[src/rtl/hazard_sched.sv]
// Hazard and sequencing controller for the five-stage RV32IM pipeline: forwarding, load-use, redirect and multi-cycle divide.
// Optional stall/flush performance counters are enabled with `define HAZARD_PERF_CNT_EN.

module hazard_fwd (
  input  logic [4:0] rs,
  input  logic [4:0] rdM,
  input  logic       RegWriteM,
  input  logic [4:0] rdW,
  input  logic       RegWriteW,
  output logic [1:0] fwd
);
  always_comb begin
    fwd = 2'b00;
    if (RegWriteM && rdM != 5'd0 && rdM == rs)      fwd = 2'b10;
    else if (RegWriteW && rdW != 5'd0 && rdW == rs) fwd = 2'b01;
  end
endmodule

module hazard_sched #(
  parameter int DIV_LAT = 4,
  parameter int CNT_W   = 4
) (
  input  logic       clk,
  input  logic       reset,
  input  logic [4:0] rs1D,
  input  logic [4:0] rs2D,
  input  logic [4:0] rs1E,
  input  logic [4:0] rs2E,
  input  logic [4:0] rdE,
  input  logic       MemtoRegE,
  input  logic       DivOpE,
  input  logic       PCSrcE,
  input  logic [4:0] rdM,
  input  logic       RegWriteM,
  input  logic [4:0] rdW,
  input  logic       RegWriteW,
  output logic       StallF,
  output logic       StallD,
  output logic       StallE,
  output logic       FlushD,
  output logic       FlushE,
  output logic [1:0] ForwardAE,
  output logic [1:0] ForwardBE,
  output logic       div_busy,
  output logic       div_done
`ifdef HAZARD_PERF_CNT_EN
  ,
  output logic [31:0] lw_stall_cnt,
  output logic [31:0] div_stall_cnt,
  output logic [31:0] flush_cnt
`endif
);
  localparam int NUM_OPS = 2;

  typedef enum logic [1:0] {IDLE, BUSY, DONE} state_t;

  state_t state, state_n;
  logic [CNT_W-1:0] cnt, cnt_n;
  logic lw_stall, div_stall, flush_d;

  logic [NUM_OPS-1:0][4:0] rs_e;
  logic [NUM_OPS-1:0][1:0] fwd;

  assign rs_e = {rs2E, rs1E};

  for (genvar i = 0; i < NUM_OPS; i++) begin : g_fwd
    hazard_fwd u_fwd (
      .rs        (rs_e[i]),
      .rdM       (rdM),
      .RegWriteM (RegWriteM),
      .rdW       (rdW),
      .RegWriteW (RegWriteW),
      .fwd       (fwd[i])
    );
  end

  always_ff @(posedge clk or negedge reset) begin
    if (!reset) begin
      state <= IDLE;
      cnt   <= '0;
    end else begin
      state <= state_n;
      cnt   <= cnt_n;
    end
  end

  // The entry cycle is spent in IDLE, so the counter covers only the BUSY cycles.
  always_comb begin
    state_n = state;
    cnt_n   = cnt;
    case (state)
      IDLE: if (DivOpE) begin
        cnt_n   = CNT_W'(DIV_LAT - 2);
        state_n = (DIV_LAT == 2) ? DONE : BUSY;
      end
      BUSY: begin
        cnt_n = cnt - 1'b1;
        if (cnt == CNT_W'(1)) state_n = DONE;
      end
      DONE:    state_n = IDLE;
      default: state_n = IDLE;
    endcase
  end

  assign lw_stall  = MemtoRegE && rdE != 5'd0 && (rdE == rs1D || rdE == rs2D);
  assign div_stall = (state == IDLE && DivOpE) || state == BUSY;
  assign flush_d   = PCSrcE && !div_stall;

  // Combinational outputs are masked so everything reads 0 while reset is held.
  assign StallF    = reset && (lw_stall || div_stall);
  assign StallD    = reset && (lw_stall || div_stall);
  assign StallE    = reset && div_stall;
  assign FlushD    = reset && flush_d;
  assign FlushE    = reset && (lw_stall || PCSrcE) && !div_stall;
  assign ForwardAE = reset ? fwd[0] : 2'b00;
  assign ForwardBE = reset ? fwd[1] : 2'b00;
  assign div_busy  = reset && div_stall;
  assign div_done  = reset && state == DONE;

`ifdef HAZARD_PERF_CNT_EN
  always_ff @(posedge clk or negedge reset) begin
    if (!reset) begin
      lw_stall_cnt  <= '0;
      div_stall_cnt <= '0;
      flush_cnt     <= '0;
    end else begin
      if (lw_stall && lw_stall_cnt != '1)   lw_stall_cnt  <= lw_stall_cnt + 32'd1;
      if (div_stall && div_stall_cnt != '1) div_stall_cnt <= div_stall_cnt + 32'd1;
      if (flush_d && flush_cnt != '1)       flush_cnt     <= flush_cnt + 32'd1;
    end
  end
`endif

endmodule

[config.mk]
export PLATFORM = ihp-sg13g2
export DESIGN_NAME = hazard_sched
export DESIGN_NICKNAME = d
export VERILOG_FILES = /design/src/rtl/hazard_sched.sv
export SDC_FILE = /design/constraint.sdc
export NUM_CORES = 1
export LEC_CHECK = 0
export ABC_AREA = 1
export BUFFER_PORTS_ARGS = -buffer_cell sg13g2_buf_2
export CORE_AREA = 17 17 80 83
export CTS_CLUSTER_SIZE = 4
export DETAILED_ROUTE_END_ITERATION = 7
export DIE_AREA = 0 0 97 100
export HOLD_SLACK_MARGIN = 0.02
export PLACE_DENSITY = 0.68
export SYNTH_ARGS = -nofsm -noshare
export SYNTH_HDL_FRONTEND = slang
export SYNTH_SLANG_ARGS = --single-unit
[constraint.sdc]
create_clock -name clk -period 1.8 [get_ports clk]
set_input_delay 0.36 -clock clk [delete_from_list [all_inputs] [get_ports clk]]
set_output_delay 0.36 -clock clk [all_outputs]
set_load 0.02 [all_outputs]
## Yosys cells after proc, flatten, opt, wreduce, memory -nomap -nowiden

Index checks and enable logic that the tools add are counted.

| storage, ports and cells | value |
|---|---|
| register bits | 6 |
| input bits | 42 |
| output and inout port bits | 11 |
| logic and storage cells | 53 |

| cells by class | value |
|---|---|
| $add $sub $neg | 1 |
| equality and inequality tests | 11 |
| mux-type cells | 11 |
| reduce and logical (&&, ||, !) cells | 28 |

Operators with widths:

| cell | count |
|---|---|
| 5-bit == test | 6 |
| 1-bit logical AND | 16 |
| 5-bit nonzero test | 3 |
| 2-bit 2-to-1 mux | 6 |
| 4-bit one-hot mux with 2 select lines | 1 |
| 4-bit by 1-bit == test with 1-bit output, second input constant | 1 |
| 1-bit logical OR | 4 |
| 4-bit 2-to-1 mux | 1 |
| 2-bit != test, second input constant | 2 |
| 2-bit one-hot mux with 2 select lines | 1 |
| 2-bit AND reduction | 2 |
| 4-bit by 1-bit subtractor with 4-bit output, second input constant | 1 |
| 2-bit by 1-bit == test with 1-bit output, second input constant | 1 |
| 2-bit == test, second input constant | 1 |
| 2-bit logical NOT | 1 |
| 1-bit 2-to-1 mux | 2 |
| 2-bit nonzero test | 1 |
| 1-bit logical NOT | 1 |

## Depth between registers and ports, before layout

Gate-level depths: netlist of run 1.

| logic depth | value |
|---|---|
| depth after elaboration | 6 |
| gate-level depth with buffers | 8 |
| mapped depth without buffers | 7 |

## Hierarchy

A second synthesis of run 1 with hierarchy kept.

| second synthesis, totals | value |
|---|---|
| cells, all modules | 151 |
| area total of the unflattened synthesis | 1600.3 sq um |

By module, submodules not included:

| module | times used | cells each | area an instance (sq um) | sequential area each (sq um) |
|---|---|---|---|---|
| hazard_sched | 1 | 77 | 910.8 | 293.9 |
| hazard_fwd | 2 | 37 | 344.7 | 0.0 |

## Worst setup path before layout of run 1

No wires, ideal clock.

| timing path | value |
|---|---|
| path kind | input port to output port |
| start point | input rdE[0] |
| end point | output StallF |
| arrival time | 0.940 ns |
| data required time | 1.440 ns |
| setup slack | 0.500 ns |
| cell stages on the path | 8 |
| path buffers | 1 |
| cell sequence | xnor2_1 nand2_1 nor2_1 nand2_1 nand2_1 nand3_1 nand2_1 buf_1 |

| between the ends | value |
|---|---|
| cells in the longest elaborated chain, start to end | 5 |
| elaborated cells between the ends (all ways) | 8 |

Ends and longest elaborated chain:

| what | line | source |
|---|---|---|
| start: declaration | 29 | `input logic [4:0] rdE,` |
| 5-bit == test / 5-bit nonzero test (equally long branches) | 105 | `assign lw_stall = MemtoRegE && rdE != 5'd0 && (rdE == rs1D \|\| rdE == rs2D);` |
| 1-bit logical OR / 1-bit logical AND (equally long branches) | 105 |  |
| 1-bit logical AND * | 105 |  |
| 1-bit logical OR * | - |  |
| 1-bit logical AND * | - |  |
| end: declaration | 37 | `output logic StallF,` |

Mark *: on every way between the ends. The rest lies on a longest branch, timed or not.

## Worst setup path in the final report of run 1

| timing path | value |
|---|---|
| start point | input reset |
| end point | output ForwardBE[0] |

| between the ends | value |
|---|---|
| cells in the longest elaborated chain, start to end | 1 |

Ends and longest elaborated chain:

| what | line | source |
|---|---|---|
| start: declaration | 24 | `input logic reset,` |
| 2-bit 2-to-1 mux | 116 | `assign ForwardBE = reset ? fwd[1] : 2'b00;` |
| end: declaration | 43 | `output logic [1:0] ForwardBE,` |

No other way between the ends.

==> reports/results.ini, run 1 <==
[status]
status=complete, no violations

[timing]
finalCritPeriodShare_pct=77.6
setup_viol=0
final.setup.tns_ns=0
min_period_ns=1.40
drv_fanout=0
skew_ns=0.000845
maxSlewHeadroom_pct=93.2
fmax_mhz=716
tightest_slew_ns=0.169
whs_ns=0.308
rsz0062_at_grt=no
hold_viol_final=0
finalMaxSlewViolations=0

[worst_setup_path]
cp.depth=8
reg2regPathDepth=7
cp_slowest_cell=nor4_1
critPathKind=in -> out
critPathMaxFanout=5
arrival_ns=1.04
end_kind=primary output
critPathBufInv=3
cp_cell_sequence=buf_2 -> inv_2 -> a21oi_1 -> o21ai_1 -> nor4_1 -> nand2_1 -> nor2_1 -> buf_2
worst_path_most_repeated_cell=buf_2
worst_setup_path_start_kind=input port
critPathTopFamily=simple AND/OR/NAND/NOR gates
slowest_delay_ns=0.12
worstPathRequired_ns=1.44

[logic_synthesis]
syn_area_um2=1330
netlist_top_cells_area=dfrbpq_1 22%, xnor2_1 21%, xor2_1 9.8%
ys_seq_area_share_pct=22.2
synth.distinct_cells=22
synth-warning-count=1
synth_nets=151
synth-seq-cells=6
synth_top_area_share_pct=22.2
synth.avg_cell_area_um2=12.2
syn_inst=109
synth_most_common_cell=xnor2_1
yosys.area.top_type=dfrbpq_1
ys.flop_type=dfrbpq_1
synth_common_cells=19 x xnor2_1, 16 x nand2_1, 10 x nor2_1, 9 x xor2_1, 8 x inv_1

[cts]
postCtsSetupBuffers=0
cts.clk_slew.worst_paths_ns=0.04
clockBufferDepth=2
cts_buffers=3
ctsResizeCount=0
clkLatencyLatePin_ns=0.14
cts_tree=built
clock-sinks=6
htree_levels=1
cts-hold-fix-buffers=0
cts_root_buf=buf_2

[global_routing]
grt_pass1_wl_um=5510
antenna_found_initial=0
grt_max_degree=7
grt_pass1_vias=885
grt_overflow=0
grt_usage_pct=5.29

[detailed_routing]
wl_metal3_um=1880
vias_per_cell=5.10
wl_metal4_um=48
routed_wl_um=3580
drc=0
ant_nets=0
metal2Wirelength_um=1660
drtIter0Drc=47
via_count=832
wire_per_inst_um=22.0
first_pass_iters=4

[layout]
syn2layout_area_growth_pct=37.1
drive_gt1_share_pct=37.4
num_antenna_cells=0
nets=207

[power_and_ir_drop]
p_leak_nw=132
power_density_nw_per_um2=344
finalPower_mw=0.625
ir_drop_v=0.00539

[die]
coreArea_um2=3770
die_w_um=97
row_count=16
die_y_um=100
n_tap_cell=0
die_area_um2=9700
ios=53
initial_utilization_pct=35.1

[worst_hold_path]
hold_depth=1
hold_class=reg -> reg

[place]
detailed_place_hpwl_um=3220
gp_congestion=0.566
portBuffers=52

[flow_run]
drv_cap=0

## placed cells by master, fill, tap and decap left out, drive strengths merged, types with 2 or more instances in the layout
| cell type | instances |
|---|---|
| nand2 | 17 |
| buf | 56 |
| nand2b | 3 |
| xor2 | 9 |
| nor2 | 12 |
| nor3 | 6 |
| o21ai | 6 |
| xnor2 | 19 |
| nand3 | 7 |
| nor2b | 2 |
| dfrbpq | 6 |
| a21oi | 2 |
| nor4 | 3 |
| inv | 10 |
| and2 | 3 |
## layout make-up
cell class | instances | area, um2
Timing Repair Buffer | 53 | 479
Clock buffer | 3 | 27.2
Sequential cell | 6 | 294
Fill cell | 236 | 1960
Inverter | 10 | 61.7
Multi-Input combinational cell | 91 | 956
## worst register-to-register path: stages, from the launching register on
cell,delay (ns)
dfrbpq_1,0.22
inv_4,0.04
nor2_2,0.08
nand2_2,0.08
nor2_2,0.09
nand2b_2,0.08
nand3_1,0.05
o21ai_1,0.05
## through the flow
step           setup WS (ns)  instance area, um2  utilization [%]  std cells
2_1_floorplan          0.500                1330                -        109
3_3_place_gp           0.405                1790             47.5        160
3_5_place_dp           0.416                1790             47.5        160
4_1_cts                0.409                1820             48.2        163
5_1_grt                0.311                1820             48.2        163
6_report               0.403                1820             48.2        163
## worst paths after layout
check	from	to	slack (ns)
hold / removal	cnt[3]	cnt[3]	0.31
hold reg to reg	cnt[3]	cnt[3]	0.31
max in group asynchronous	reset	cnt[0]	1.19
setup / recovery	reset	ForwardBE[0]	0.40
min in group asynchronous	reset	cnt[3]	0.42
setup reg to reg	state[0]	cnt[3]	1.01
## state kept, by name (all words and copies together), names as in the netlist
| signal | cells |
|---|---|
| cnt | 4 |
| state | 2 |
## routing by layer
layer / track usage (%) / up-vias / share of wire, %
Metal1: - / 462 / -
Metal2: 12.4 / 361 / 46
Metal3: 9.23 / 9 / 52
Metal4: 0 / 0 / 1.3
Metal5: 0 / - / 0
## power breakdown
group          internal [mW]  switching (mW)
logic                  0.127           0.147
clock network         0.0326          0.0280
registers              0.265          0.0264
total                  0.424           0.201
## logic make-up after synthesis
group	Yosys count	synth area share (%)
flops	6	22.2
buf+inv	12	5.75
simple gates	54	35.0
compound gates	9	6.43
xor+xnor	28	30.6
Note: power is estimated with default switching activity, not from simulation.
==> run 2, diff against run 1 <==
- PLACE_DENSITY: 0.68 -> 0.7
- clock period: 1.8 -> 1.2 ns (I/O delays scaled with it)
==> run 2 against run 1 <==
Worst setup slack lost 0.34 ns. Cell count grew 0.61%. Design area grew 2.4%. Clock skew grew 0.00069 ns. Non-clock buffer count grew 1.
==> reports/results.ini, run 2 (synthesized netlist as in run 1, its figures left out) <==
[layout]
nets=208  ; +0.48%
final_cell_mix=54 x buf_2, 19 x xnor2_1, 15 x nand2_1, 9 x nor2_1, 9 x xor2_1
largestRegisters=cnt (4), state (2)
fillers=225  ; -4.7%
largest_register=cnt
final_util_pct=49.3  ; +1.2 points
design_area_um2=1860  ; +2.4%
final_common_cell=buf_2
drive_gt1_share_pct=40.2  ; +2.8 points
num_antenna_cells=0  ; unchanged
largest_reg_flops=4  ; unchanged
syn2layout_area_growth_pct=40.4

[worst_setup_path]
r2r_end=cnt[3]
critPathKind=in -> out
slowest_delay_ns=0.11  ; about the same
cp_slowest_cell=buf_2
worst_path_most_repeated_cell=nand2_1
reg2regPathDepth=6  ; -1
worstPathRequired_ns=0.96  ; -0.48 ns
critPathMaxFanout=3  ; -2
r2r_setup_slack_ns=0.42  ; -0.59 ns
rr_startpoint=state[0]
worst_setup_path_start_kind=input port
cp_cell_sequence=buf_2 -> xnor2_1 -> nand2_1 -> nor2_1 -> nand2_1 -> nand2_2 -> nand3_1 -> nand2_1 -> buf_2
end_kind=primary output
arrival_ns=0.89  ; -0.15 ns

[timing]
tightest_slew_ns=0.155  ; -0.0141 ns
hold_viol_final=0  ; unchanged
min_period_ns=1.13
whs_ns=0.321  ; +0.0133 ns
drv_fanout=0  ; unchanged
finalMaxSlewViolations=0  ; unchanged
maxSlewHeadroom_pct=93.8  ; +0.56 points
skew_ns=0.00154  ; +0.000692 ns
final.setup.tns_ns=0  ; unchanged
fmax_mhz=881
setup_viol=0  ; unchanged
finalCritPeriodShare_pct=94.5

[die]
die_area_um2=9700  ; unchanged
initial_utilization_pct=35.1  ; unchanged
ios=53  ; unchanged
die_y_um=100  ; unchanged
die_w_um=97  ; unchanged
n_tap_cell=0  ; unchanged
row_count=16  ; unchanged
coreArea_um2=3770  ; unchanged

[cts]
cts-hold-fix-buffers=0  ; unchanged
clkLatencyLatePin_ns=0.14  ; about the same
htree_levels=1  ; unchanged
clockBufferDepth=2  ; unchanged
clock-sinks=6  ; unchanged
cts_root_buf=buf_2
cts.clk_slew.worst_paths_ns=0.04  ; about the same
cts_tree=built
cts_buffers=3  ; unchanged

[detailed_routing]
wl_metal4_um=74  ; +54%
first_pass_iters=4  ; unchanged
routed_wl_um=3620  ; +1.0%
metal2Wirelength_um=1730  ; +4.7%
drc=0  ; unchanged
via_count=872  ; +4.8%
ant_nets=0  ; unchanged
drtIter0Drc=46  ; -2.1%
wl_metal3_um=1810  ; -3.7%
wire_per_inst_um=22.1  ; +0.42%
vias_per_cell=5.32  ; +4.2%

[status]
status=complete, no violations

[global_routing]
grt_pass1_vias=879  ; -0.68%
grt_usage_pct=5.45  ; +0.16 points
grt_max_degree=6  ; -1
grt_overflow=0  ; unchanged
antenna_found_initial=0  ; unchanged
grt_pass1_wl_um=5670  ; +2.9%

[power_and_ir_drop]
internal-power_mw=0.644  ; +52%
finalPower_mw=0.953  ; +52%
p_leak_nw=132  ; -0.37%
swShare_pct=32.4  ; +0.29 points
power_density_nw_per_um2=512  ; +49%
pwr-share-seq_pct=46.1  ; -0.5 points
power_frac_clock_pct=10.0  ; +0.3 points
power_frac_comb_pct=44.0  ; +0.3 points
p_sw_mw=0.309  ; +54%
ir_drop_v=0.00484  ; -10%

[place]
gp_congestion=0.579  ; +2.2%
detailed_place_hpwl_um=3260  ; +1.4%
portBuffers=52  ; unchanged
place_area_um2=1800  ; +0.41%

[worst_hold_path]
hold_depth=2  ; +1
hold_class=reg -> reg
min_from=cnt[2]
min_delay_worst_endpoint=cnt[2]

[flow_run]
drv_cap=0  ; unchanged

[run 2: changes by cell type in the layout (fill, tap and decap cells not counted), sizes merged]
cell	before	now
buf	56	57
[run 2: how the worst max path moves through the flow]
stage / startpoint / endpoint / slack [ns]
2_1_floorplan: rdE[0] / StallF / 0.14
3_3_place_gp: rdE[0] / StallF / 0.07
3_5_place_dp: rdW[0] / ForwardAE[0] / 0.07
4_1_cts: state[0] / FlushE / 0.03
5_1_grt: rdE[0] / StallF / -0.009
6_report: rdE[0] / StallF / 0.07
[run 2: critical path: cells and delay by family]
| kind | cells | cell delay (ns) |
|---|---|---|
| xor+xnor | 1 | 0.09 |
| buf+inv | 2 | 0.18 |
| simple gates | 6 | 0.38 |
[run 2: area by class of cell]
type	instances	area, um2	area share, %
Multi-Input combinational cell	91	974	52.3
Clock buffer	3	27.2	1.46
Sequential cell	6	296	15.9
Timing Repair Buffer	54	501	26.9
Inverter	10	63.5	3.41
[run 2: metal layers]
layer   GRT usage [%]  up-vias  part of all wire, %
Metal3           8.93       20                   50
Metal2           13.5      388                   48
Metal5              0        -                    0
Metal4              0        0                  2.0
Metal1              -      464                    -
[run 2: power by group through the flow]
| stage | clock [mW] | combinational, mW | sequential, mW |
|---|---|---|---|
| after global routing | 0.112 | 0.468 | 0.446 |
| after floorplan | 0 | 0.270 | 0.431 |
| after global placement | 0 | 0.397 | 0.435 |
| final | 0.0952 | 0.419 | 0.439 |
| after detailed placement | 0 | 0.409 | 0.440 |
| after CTS | 0.0994 | 0.412 | 0.437 |
[run 2: timing repair]
| action | CTS | global route |
|---|---|---|
| setup endpoints to repair | 0 | 5 |
| gates resized for setup | 0 | 6 |
| setup buffers | 0 | 0 |
[run 2: metrics by stage]
step,instances,worst slack (ns)
floorplan,109,0.140
CTS,164,0.0268
finish,164,0.0654
global route,164,-0.00852
global placement,161,0.0712
detailed placement,161,0.0697
